### config.mk
export PLATFORM = ihp-sg13g2
export DESIGN_NAME = easy_axi_slv
export DESIGN_NICKNAME = d
export VERILOG_FILES = /design/src/rtl/easy_axi_slv.sv
export SDC_FILE = /design/constraint.sdc
export NUM_CORES = 1
export LEC_CHECK = 0
export ABC_CLOCK_PERIOD_IN_PS = 3000
export BUFFER_PORTS_ARGS = -buffer_cell sg13g2_buf_2
export CORE_ASPECT_RATIO = 2
export CORE_MARGIN = 20
export CORE_UTILIZATION = 35
export DETAILED_ROUTE_END_ITERATION = 6
export MAX_ROUTING_LAYER = Metal4
export PLACE_DENSITY_LB_ADDON = 0.2
export SLEW_MARGIN = 30
export SYNTH_ARGS = -nofsm -noshare
export SYNTH_HDL_FRONTEND = slang
export SYNTH_SLANG_ARGS = --single-unit
### constraint.sdc
create_clock -name clk -period 3 [get_ports clk]
set_input_delay 0.3 -clock clk [delete_from_list [all_inputs] [get_ports clk]]
set_output_delay 0.3 -clock clk [all_outputs]
set_load 0.01 [all_outputs]
### src/rtl/easy_axi_slv.sv
// easy_axi_slv: AR/R read slave; in-order single-beat responses RD_LATENCY+1 cycles after acceptance, held while rready=0.
// Optional `EASY_AXI_SLV_ALIGN_CHECK_EN: misaligned addresses return SLVERR with zero data.

`ifndef AXI_ID_WIDTH
`define AXI_ID_WIDTH 4
`endif
`ifndef AXI_ADDR_WIDTH
`define AXI_ADDR_WIDTH 32
`endif
`ifndef AXI_DATA_WIDTH
`define AXI_DATA_WIDTH 32
`endif

module easy_axi_slv #(
  parameter int QUEUE_DEPTH = 4,
  parameter int RD_LATENCY  = 2
) (
  input  logic                          clk,
  input  logic                          rst_n,
  input  logic                          axi_slv_arvalid,
  output logic                          axi_slv_arready,
  input  logic [`AXI_ID_WIDTH-1:0]      axi_slv_arid,
  input  logic [`AXI_ADDR_WIDTH-1:0]    axi_slv_araddr,
  output logic                          axi_slv_rvalid,
  input  logic                          axi_slv_rready,
  output logic [`AXI_ID_WIDTH-1:0]      axi_slv_rid,
  output logic [`AXI_DATA_WIDTH-1:0]    axi_slv_rdata,
  output logic [1:0]                    axi_slv_rresp,
  output logic                          axi_slv_rlast,
  output logic [$clog2(QUEUE_DEPTH):0]  rd_pending
);

  localparam int IW = `AXI_ID_WIDTH;
  localparam int AW = `AXI_ADDR_WIDTH;
  localparam int DW = `AXI_DATA_WIDTH;
  localparam int PW = $clog2(QUEUE_DEPTH);
  localparam int CW = PW + 1;
  localparam logic [CW-1:0] FULL = CW'(QUEUE_DEPTH);

  typedef enum logic [1:0] {
    ST_IDLE,
    ST_WAIT,
    ST_RESP
  } state_t;

  logic [IW-1:0] id_mem   [QUEUE_DEPTH];
  logic [AW-1:0] addr_mem [QUEUE_DEPTH];
`ifdef EASY_AXI_SLV_ALIGN_CHECK_EN
  logic          err_mem  [QUEUE_DEPTH];
`endif

  logic [PW-1:0] wr_ptr;
  logic [PW-1:0] rd_ptr;
  logic [CW-1:0] count;
  state_t        state;
  logic [3:0]    wait_cnt;

  logic          push;
  logic          pop;
  logic [IW-1:0] head_id;
  logic [DW-1:0] head_data;
  logic [1:0]    head_resp;

  // arready looks only at the registered count, so a pop never opens it in the same cycle.
  assign axi_slv_arready = (count != FULL);
  assign push            = axi_slv_arvalid && axi_slv_arready;
  assign pop             = axi_slv_rvalid && axi_slv_rready;
  assign axi_slv_rlast   = axi_slv_rvalid;
  assign rd_pending      = count;

  assign head_id = id_mem[rd_ptr];

`ifdef EASY_AXI_SLV_ALIGN_CHECK_EN
  assign head_resp = err_mem[rd_ptr] ? 2'b10 : 2'b00;
  assign head_data = err_mem[rd_ptr] ? '0 : (DW'(addr_mem[rd_ptr]) + DW'(head_id));
`else
  assign head_resp = 2'b00;
  assign head_data = DW'(addr_mem[rd_ptr]) + DW'(head_id);
`endif

  always_ff @(posedge clk) begin
    if (push) begin
      id_mem[wr_ptr]   <= axi_slv_arid;
      addr_mem[wr_ptr] <= axi_slv_araddr;
`ifdef EASY_AXI_SLV_ALIGN_CHECK_EN
      err_mem[wr_ptr]  <= (axi_slv_araddr[1:0] != 2'b00);
`endif
    end
  end

  always_ff @(posedge clk) begin
    if (!rst_n) begin
      wr_ptr <= '0;
      rd_ptr <= '0;
      count  <= '0;
    end else begin
      if (push) wr_ptr <= wr_ptr + 1'b1;
      if (pop)  rd_ptr <= rd_ptr + 1'b1;
      case ({push, pop})
        2'b10:   count <= count + 1'b1;
        2'b01:   count <= count - 1'b1;
        default: count <= count;
      endcase
    end
  end

  // The head entry cannot move while the FSM is outside RESP, so it is sampled on entry to RESP.
  always_ff @(posedge clk) begin
    if (!rst_n) begin
      state          <= ST_IDLE;
      wait_cnt       <= '0;
      axi_slv_rvalid <= 1'b0;
      axi_slv_rid    <= '0;
      axi_slv_rdata  <= '0;
      axi_slv_rresp  <= 2'b00;
    end else begin
      case (state)
        ST_IDLE: begin
          if (count != '0) begin
            state    <= ST_WAIT;
            wait_cnt <= 4'(RD_LATENCY - 1);
          end
        end
        ST_WAIT: begin
          if (wait_cnt == '0) begin
            state          <= ST_RESP;
            axi_slv_rvalid <= 1'b1;
            axi_slv_rid    <= head_id;
            axi_slv_rdata  <= head_data;
            axi_slv_rresp  <= head_resp;
          end else begin
            wait_cnt <= wait_cnt - 1'b1;
          end
        end
        ST_RESP: begin
          if (axi_slv_rready) begin
            state          <= ST_IDLE;
            axi_slv_rvalid <= 1'b0;
          end
        end
        default: begin
          state          <= ST_IDLE;
          axi_slv_rvalid <= 1'b0;
        end
      endcase
    end
  end

endmodule
==> results.sh, run 1 <==
export IMPL_outcome="finished with violations"
export IMPL_violations="fanout limit"
export IMPL_fanout_violations=1
export IMPL_required_ns=3.18
export IMPL_clock_latency_ns=0.30
export IMPL_drive_gt1_share_pct=14.7
export IMPL_antenna_found_initial=0
export IMPL_die_w_um=198
export IMPL_ys_ff_latch=196
export IMPL_skew_ns=0.0112
export IMPL_hp_class="in -> reg"
export IMPL_wirelength_mm=32.0
export IMPL_firstDrtPassIters=4
export IMPL_ir_worst_vdd_v=0.00768
export IMPL_mappedNetlistArea_um2=17500
export IMPL_synth_seq_area_share_pct=55.0
export IMPL_start_kind="flip-flop"
export IMPL_routabilityCongestion=0.611
export IMPL_cts_hold_buf=0
export IMPL_hold_slack_ns=0.219
export IMPL_root_buffer="buf_16"
export IMPL_crit_path_end_kind="flip-flop"
export IMPL_io_pins=84
export IMPL_worstPathMaxFanout=8
export IMPL_crit_type="reg -> reg"
export IMPL_maxSlewViolCount=0
export IMPL_start_util_pct=35.8
export IMPL_min_period_over_period_pct=75.6
export IMPL_synth_ff_type="dfrbpq_1"
export IMPL_design_area_um2=21700
export IMPL_grt_total_usage_pct=8.59
export IMPL_dieHeight_um=356
export IMPL_layout_min_cycle_time_ns=2.27
export IMPL_htree_levels=5
export IMPL_slew_headroom_pct=77.4
export IMPL_clockBufferDepth=3
export IMPL_clk_pin_slew_ns=0.02
export IMPL_finalNetCount=1136
export IMPL_rsz0062_at_grt="false"
export IMPL_setup_viol=0
export IMPL_synth_distinct_cells=34
export IMPL_dr_first_iter_drc_count=220
export IMPL_ant_nets=0
export IMPL_fmax_ghz=0.441
export IMPL_grt_pass1_wl_mm=49.3
export IMPL_rows=82
export IMPL_drc=0
export IMPL_setup_ws_ns=0.732
export IMPL_pre_cts_slack_ns=0.734
export IMPL_wl_per_cell_um=29.2
export IMPL_p_leak_nw=1830
export IMPL_postCtsSetupBuffers=0
export IMPL_via_per_inst=5.74
export IMPL_p_total_mw=10.9
export IMPL_taps=0
export IMPL_syn_avg_cell_area_um2=23.0
export IMPL_place_area_um2=19500
export IMPL_worst_slew_pin_slew_ns=0.568
export IMPL_die_area_um2=70400
export IMPL_io_buffers=81
export IMPL_setup_tns_ns=0
export IMPL_grt_max_degree=17
export IMPL_synth_warnings=1
export IMPL_cts_made_buffers=49
export IMPL_grt_ovfl_total=0
export IMPL_grt_pass1_vias=6945
export IMPL_antenna_cells=0
export IMPL_powerDensity_nw_per_um2=500
export IMPL_cts_resized=0
export IMPL_clock_sinks=196
export IMPL_hpwl_mm=24.9
export IMPL_hold_viol=0
export IMPL_netlist_instances=758
export IMPL_maxCapViolations=0
export IMPL_core_area_um2=48800
export IMPL_vias=6306
export IMPL_synthToLayoutAreaGrowth_pct=24.5
export IMPL_cts_tree="built"
export IMPL_worstPathArrival_ns=2.45
[path summary, 6_finish.rpt]
check	from	end	slack [ns]	cells past startpoint
setup reg to reg	flip-flop	axi_slv_rdata[26]	0.73	10
hold reg to reg	axi_slv_rid[2]	axi_slv_rid[2]	0.29	2
hold / removal	axi_slv_arid[0]	id_mem[2][0]	0.22	2
setup / recovery	flip-flop	axi_slv_rdata[26]	0.73	10
[registers in the layout (all words and copies together), names as in the netlist, named ones only]
register and flops:
axi_slv_rid 4, wr_ptr 2, axi_slv_rlast 1, rd_pending 3, axi_slv_rdata 32, addr_mem 128
state 2, wait_cnt 4, rd_ptr 2, id_mem 16
[where the power goes]
| part | switching [mW] | internal, mW |
|---|---|---|
| clock network | 0.933 | 2.37 |
| logic | 1.09 | 1.13 |
| registers | 0.383 | 4.96 |
[logic make-up (layout without fill, tap and decap cells)]
kind of cell           after synthesis  after routing  share of synthesized area [%]
other                                2            198                         0.0832
XOR/XNOR                            13             13                           1.08
multiplexers                       180            180                           22.8
AND/OR/NAND/NOR                    226            226                           13.1
flip-flops                         196            196                           55.0
buffers and inverters               66            210                           3.95
AO/OA/AOI/OAI                       75             75                           3.97
[critical path, stage by stage (launching register included)]
cell and delay (ns):
dfrbpq_1 0.26, buf_1 0.27, mux4_1 0.31, a22oi_1 0.15, nor3_1 0.20, or3_1 0.25, buf_1 0.15, buf_1 0.14
buf_1 0.18, and4_1 0.19, nor3_2 0.04
[synthesized netlist by cell type, types with 2 or more instances]
library cell    n  area share [%]
mux4_1         36             7.9
or2_1           3            0.16
buf_2          15            0.78
nor2_1         30             1.2
nand2b_1       27             1.4
nor2_2          7            0.44
and3_1          4            0.29
a221oi_1        2            0.17
nor4_1          2            0.12
buf_4           2            0.17
xnor2_1         6            0.50
dfrbpq_1      196              55
xor2_1          7            0.58
mux2_1        144              15
buf_1          36             1.5
and4_1         28             2.3
nand3_1        19            0.99
inv_1           6            0.19
o21ai_1        37             1.9
a21oi_1        35             1.8
or3_1           6            0.44
buf_16          3            0.78
nor3_1         24             1.2
buf_8           4            0.54
nand2_1        43             1.8
nor3_2         15             1.4
and2_1          6            0.31
nand4_1         7            0.44
or4_1           2            0.17
nor4_2          2            0.25
[metal layers]
metal   up-vias  track usage (%)  wire length (µm)
Metal1     3444                -                 -
Metal2     2841             15.5             17800
Metal3       21             9.94             14100
Metal4        0                0                76
Metal5        -                -                 0
[metrics by stage]
stage	instances	utilization (%)
2_1_floorplan	954	-
3_3_place_gp	1045	39.9
3_5_place_dp	1045	39.9
4_1_cts	1098	44.5
5_1_grt	1098	44.5
6_report	1098	44.5
[layout by cell type (no fill, tap or decap)]
cell type	instances
nor2_2	7
buf_1	63
mux2_1	144
nor2_1	30
inv_1	10
a221oi_1	2
nor4_2	2
nor3_2	15
tiehi	196
a22oi_1	1
nor2b_1	1
nor3_1	24
nand2b_1	27
or2_1	3
tielo	2
buf_2	87
a21oi_1	35
nand3_1	19
buf_16	49
and4_1	28
and2_1	6
nand2_1	43
xnor2_1	6
mux4_1	36
and3_1	4
or4_1	2
buf_4	1
nand4_1	7
nor4_1	2
xor2_1	7
dfrbpq_1	196
o21ai_1	37
or3_1	6
[area by class of cell]
cell class | count | area (µm²)
tie cells | 198 | 1440
clock buffers | 49 | 2220
repair buffers | 151 | 1260
inverters | 6 | 32.7
flip-flops and latches | 196 | 9600
fillers | 2863 | 27100
clock inverters | 4 | 21.8
multi-input cells | 494 | 7150
No activity file was read; power rests on OpenSTA's default activity.
==> run 2, diff against run 1 <==
--- a/config.mk
+++ b/config.mk
@@ -5,7 +5,7 @@
 export SDC_FILE = /design/constraint.sdc
 export NUM_CORES = 1
 export LEC_CHECK = 0
-export ABC_CLOCK_PERIOD_IN_PS = 3000
+export ABC_CLOCK_PERIOD_IN_PS = 2200
 export BUFFER_PORTS_ARGS = -buffer_cell sg13g2_buf_2
 export CORE_ASPECT_RATIO = 2
 export CORE_MARGIN = 20
==> constraint.sdc (replaced) <==
create_clock -name clk -period 2.2 [get_ports clk]
set_input_delay 0.22 -clock clk [delete_from_list [all_inputs] [get_ports clk]]
set_output_delay 0.22 -clock clk [all_outputs]
set_load 0.01 [all_outputs]
==> run 2 against run 1 <==
Net effect:
- the flow still finishes with violations (fanout limit)
- worst hold slack worse by 0.081 ns
- clock power is 37% higher
- total power increased by 38%
- count of clock-buffer cells in the layout stayed put
- die area did not move
- critical path type unchanged
- setup slack worse by 0.53 ns
- largest cell class unchanged
- non-clock buffer count increased by 19
- critical path depth decreased by 1
- core utilization increased by 0.57 points
- largest power group unchanged
- cell count increased by 1.7%
- combinational power grew 44%
==> results.sh, run 2 (synthesis results as in run 1) <==
export IMPL_clock_sinks=196
export IMPL_wl_per_cell_um=29.8
export IMPL_hpwl_mm=26.1
export IMPL_rsz0062_at_grt="false"
export IMPL_firstDrtPassIters=4
export IMPL_place_area_um2=19800
export IMPL_taps=0
export IMPL_grt_ovfl_total=0
export IMPL_worstPathMaxFanout=8
export IMPL_setup_viol=0
export IMPL_fmax_ghz=0.499
export IMPL_fillCellCount=2866
export IMPL_postCtsSetupBuffers=0
export IMPL_finalNetCount=1155
export IMPL_min_period_over_period_pct=91.1
export IMPL_core_area_um2=48800
export IMPL_wirelength_mm=33.3
export IMPL_dp_cells=1064
export IMPL_antenna_cells=0
export IMPL_metal2_length_mm=18.5
export IMPL_cts_hold_buf=0
export IMPL_grt_total_usage_pct=8.93
export IMPL_ant_nets=0
export IMPL_final_cell_mix="196 x dfrbpq_1, 196 x tiehi, 144 x mux2_1"
export IMPL_dr_wl_metal3_mm=14.2
export IMPL_clk_pin_slew_ns=0.02
export IMPL_regMostFlops="addr_mem"
export IMPL_cts_tree="built"
export IMPL_dr_first_iter_drc_count=258
export IMPL_drc=0
export IMPL_clock_latency_ns=0.30
export IMPL_start_util_pct=35.8
export IMPL_slew_headroom_pct=72.2
export IMPL_grt_pass1_wl_mm=50.7
export IMPL_grt_pass1_vias=6952
export IMPL_ir_worst_vdd_v=0.00757
export IMPL_r2r_worst_path_cells=9
export IMPL_r2r_slack_ns=0.20
export IMPL_violations="fanout limit"
export IMPL_hold_path_startpoint="axi_slv_araddr[7]"
export IMPL_routabilityCongestion=0.603
export IMPL_layout_min_cycle_time_ns=2.00
export IMPL_required_ns=2.36
export IMPL_metal4_length_um=585
export IMPL_fin_cells=1117
export IMPL_antenna_found_initial=0
export IMPL_io_pins=84
export IMPL_vias=6423
export IMPL_drive_gt1_share_pct=15.5
export IMPL_die_area_um2=70400
export IMPL_rows=82
export IMPL_powerDensity_nw_per_um2=681
export IMPL_htree_levels=5
export IMPL_synthToLayoutAreaGrowth_pct=26.1
export IMPL_holdPathEnd="addr_mem[3][7]"
export IMPL_maxSlewViolCount=0
export IMPL_root_buffer="buf_16"
export IMPL_skew_ns=0.0150
export IMPL_r2r_end="axi_slv_rdata[25]"
export IMPL_hp_class="in -> reg"
export IMPL_setup_ws_ns=0.197
export IMPL_dieHeight_um=356
export IMPL_min_path_cells=2
export IMPL_largest_reg_flops=128
export IMPL_fanout_violations=1
export IMPL_worst_slew_pin_slew_ns=0.696
export IMPL_worstPathArrival_ns=2.17
export IMPL_grt_max_degree=17
export IMPL_p_leak_nw=1820
export IMPL_maxCapViolations=0
export IMPL_seqCellArea_um2=9600
export IMPL_setup_tns_ns=0
export IMPL_cts_resized=0
export IMPL_cts_made_buffers=49
export IMPL_pre_cts_slack_ns=0.191
export IMPL_largestRegisters="addr_mem x128, axi_slv_rdata x32, id_mem x16"
export IMPL_die_w_um=198
export IMPL_clockBufferDepth=3
export IMPL_start_kind="flip-flop"
export IMPL_io_buffers=81
export IMPL_crit_path_end_kind="flip-flop"
export IMPL_design_area_um2=22000
export IMPL_via_per_inst=5.75
export IMPL_hold_viol=0
export IMPL_crit_type="reg -> reg"
export IMPL_outcome="finished with violations"
export IMPL_multiInputGateArea_um2=7150
run 2: stage by stage:
| stage | hold WS [ns] | total power, mW | utilization [%] |
|---|---|---|---|
| after floorplan | 0.270 | 9.47 | - |
| after global placement | 0.286 | 10.5 | 40.5 |
| after detailed placement | 0.287 | 10.6 | 40.5 |
| after CTS | 0.0719 | 15.1 | 45.1 |
| after global routing | 0.0682 | 15.7 | 45.1 |
| final | 0.138 | 15.0 | 45.1 |
run 2: how the worst max path moves through the flow:
| stage | startpoint | to | depth (start not counted) |
|---|---|---|---|
| final | flip-flop | axi_slv_rdata[25] | 9 |
| after floorplan | flip-flop | axi_slv_rdata[30] | 10 |
| after detailed placement | flip-flop | axi_slv_rdata[25] | 9 |
| after global placement | flip-flop | axi_slv_rdata[26] | 9 |
| after global routing | flip-flop | axi_slv_rdata[18] | 9 |
| after CTS | flip-flop | axi_slv_rdata[25] | 9 |
run 2: area by class of cell:
| type | count | share of cell area (%) |
|---|---|---|
| Clock inverter | 4 | 0.0990 |
| Timing Repair Buffer | 170 | 6.99 |
| Sequential cell | 196 | 43.6 |
| Inverter | 6 | 0.148 |
| Tie cell | 198 | 6.53 |
| Clock buffer | 49 | 10.1 |
| Multi-Input combinational cell | 494 | 32.5 |
run 2: where the power goes:
group / internal (mW) / total [mW] / switching, mW
Combinational: 1.67 / 3.19 / 1.52
Clock: 3.23 / 4.51 / 1.28
Sequential: 6.76 / 7.29 / 0.525
run 2: routing by layer:
layer	vias to the layer above	GRT usage [%]	share of wire, %
Metal3	68	9.98	43
Metal5	-	-	0
Metal1	3479	-	-
Metal2	2876	16.5	56
Metal4	0	0.0622	1.8
run 2: critical path: stages, from the launching register on:
cell and delay [ns]:
dfrbpq_1 0.20, buf_4 0.18, buf_2 0.18, mux4_1 0.33
a221oi_1 0.19, nor3_1 0.11, or3_1 0.32, buf_2 0.17
and4_1 0.10, nor3_2 0.08
==> run 3, diff against run 2 <==
--- a/config.mk
+++ b/config.mk
@@ -5,7 +5,7 @@
 export SDC_FILE = /design/constraint.sdc
 export NUM_CORES = 1
 export LEC_CHECK = 0
-export ABC_CLOCK_PERIOD_IN_PS = 2200
+export ABC_CLOCK_PERIOD_IN_PS = 1760
 export BUFFER_PORTS_ARGS = -buffer_cell sg13g2_buf_2
 export CORE_ASPECT_RATIO = 2
 export CORE_MARGIN = 20
==> constraint.sdc (replaced) <==
create_clock -name clk -period 1.76 [get_ports clk]
set_input_delay 0.176 -clock clk [delete_from_list [all_inputs] [get_ports clk]]
set_output_delay 0.176 -clock clk [all_outputs]
set_load 0.01 [all_outputs]
==> run 3 against run 2 <==
Net effect:
- the flow still finishes with violations (fanout limit)
- sequential power up 25%
- cell area up 5.4%
- sequential share of layout area down 2.2 points
- core utilization up 2.4 points
- flip-flop and latch count unchanged
- cell count up 6.4%
- global-route usage about the same
- total power up 28%
- critical path depth up 1
- clock power up 25%
- fmax up 22%
- clock skew up 0.015 ns
- critical path type unchanged
- critical endpoint is now axi_slv_rdata[20]
- largest power group unchanged
- highest routed layer unchanged
==> results.sh, run 3 (synthesis results as in run 1) <==
export IMPL_largest_reg_flops=128
export IMPL_root_buffer="buf_16"
export IMPL_powerDensity_nw_per_um2=830
export IMPL_path_delay_family="simple AND/OR/NAND/NOR gates"
export IMPL_die_area_um2=70400
export IMPL_use_metal4_pct=0
export IMPL_rsz0062_at_grt="true"
export IMPL_grt_pass1_vias=7085
export IMPL_worstPathMaxFanout=8
export IMPL_grt_util_metal3_pct=9.82
export IMPL_antenna_cells=0
export IMPL_p_leak_nw=1770
export IMPL_required_ns=1.92
export IMPL_maxSlewViolCount=0
export IMPL_layout_min_cycle_time_ns=1.65
export IMPL_path_buf_inv=4
export IMPL_dieHeight_um=356
export IMPL_ir_worst_vdd_v=0.0144
export IMPL_routabilityCongestion=0.606
export IMPL_outcome="finished with violations"
export IMPL_start_util_pct=35.8
export IMPL_io_pins=84
export IMPL_final_common_cell="tiehi"
export IMPL_violations="fanout limit"
export IMPL_taps=0
export IMPL_rows=82
export IMPL_via_per_inst=5.56
export IMPL_io_buffers=81
export IMPL_drive_gt1_share_pct=18.9
export IMPL_cts_made_buffers=49
export IMPL_setup_ws_ns=0.115
export IMPL_hpwl_mm=25.9
export IMPL_vias=6611
export IMPL_crit_path_end_kind="flip-flop"
export IMPL_firstDrtPassIters=4
export IMPL_htree_levels=5
export IMPL_clockBufferDepth=3
export IMPL_largestRegisters="addr_mem x128, axi_slv_rdata x32, id_mem x16"
export IMPL_synthToLayoutAreaGrowth_pct=32.9
export IMPL_slowest_delay_ns=0.29
export IMPL_dr_first_iter_drc_count=192
export IMPL_start_kind="flip-flop"
export IMPL_hold_slack_ns=0.0939
export IMPL_grt_busiest_layer="Metal2"
export IMPL_clock_latency_ns=0.31
export IMPL_clock_sinks=196
export IMPL_pre_cts_slack_ns=0.000185
export IMPL_crit_type="reg -> reg"
export IMPL_grt_max_degree=17
export IMPL_maxCapViolations=0
export IMPL_fmax_ghz=0.608
export IMPL_min_period_over_period_pct=93.5
export IMPL_core_area_um2=48800
export IMPL_skew_ns=0.0301
export IMPL_place_area_um2=20300
export IMPL_crit_slowest_cell="mux4_1"
export IMPL_fanout_violations=1
export IMPL_design_area_um2=23200
export IMPL_cts_tree="built"
export IMPL_hold_viol=0
export IMPL_wirelength_mm=33.4
export IMPL_setup_viol=0
export IMPL_ant_nets=0
export IMPL_drc=0
export IMPL_slew_headroom_pct=85.7
export IMPL_die_w_um=198
export IMPL_worst_slew_pin_slew_ns=0.358
export IMPL_grt_ovfl_total=0
export IMPL_worstPathArrival_ns=1.80
export IMPL_use_metal2_pct=16.7
export IMPL_critical_path_cell_chain="buf_16, buf_8, mux4_1, o21ai_1, nor3_2, or3_2, buf_8, buf_4, and4_1, nor3_2"
export IMPL_final_cell_mix="196 x tiehi, 194 x dfrbpq_1, 144 x mux2_1"
export IMPL_hp_class="in -> reg"
export IMPL_regMostFlops="addr_mem"
export IMPL_clk_pin_slew_ns=0.02
export IMPL_r2r_slack_ns=0.11
export IMPL_grt_total_usage_pct=8.92
export IMPL_wl_per_cell_um=28.1
export IMPL_grt_pass1_wl_mm=50.9
export IMPL_finalNetCount=1227
export IMPL_p_total_mw=19.2
export IMPL_antenna_found_initial=0
[run 3: layout make-up]
| cell class | instances | area [µm²] |
|---|---|---|
| clock buffers | 49 | 2220 |
| multi-input cells | 494 | 7220 |
| clock inverters | 4 | 21.8 |
| flip-flops and latches | 196 | 9610 |
| inverters | 6 | 32.7 |
| fillers | 2772 | 25600 |
| repair buffers | 242 | 2650 |
| tie cells | 198 | 1440 |
[run 3: where the power goes]
group	internal, mW	switching (mW)	total [mW]
sequential	8.45	0.661	9.11
clock	4.04	1.61	5.65
combinational	2.49	2.00	4.49
[run 3: per-layer routing]
layer | part of all wire [%] | routed length, µm
Metal3 | 42 | 14000
Metal2 | 57 | 19000
Metal5 | 0 | 0
Metal4 | 1.2 | 400
[run 3: path summary, 6_finish.rpt]
kind | startpoint | to | depth (start not counted)
setup / recovery | flip-flop | axi_slv_rdata[20] | 10
hold / removal | axi_slv_arid[3] | id_mem[2][3] | 2
setup reg to reg | flip-flop | axi_slv_rdata[20] | 10
hold reg to reg | axi_slv_rdata[2] | axi_slv_rdata[2] | 2
[run 3: what timing repair did]
action                     CTS  global route
pin swaps                    1            21
setup buffers                1            26
hold endpoints to repair     0            17
gates resized for setup      1            41
setup endpoints to repair   14            19
hold buffers                 0             8
[run 3: stage by stage]
step / util [%] / TNS, ns / std cells
3_3_place_gp: 41.6 / -0.122 / 1101
6_report: 47.5 / 0 / 1189
4_1_cts: 46.2 / 0 / 1155
3_5_place_dp: 41.6 / 0 / 1101
2_1_floorplan: - / 0 / 954
5_1_grt: 47.5 / -0.0720 / 1189
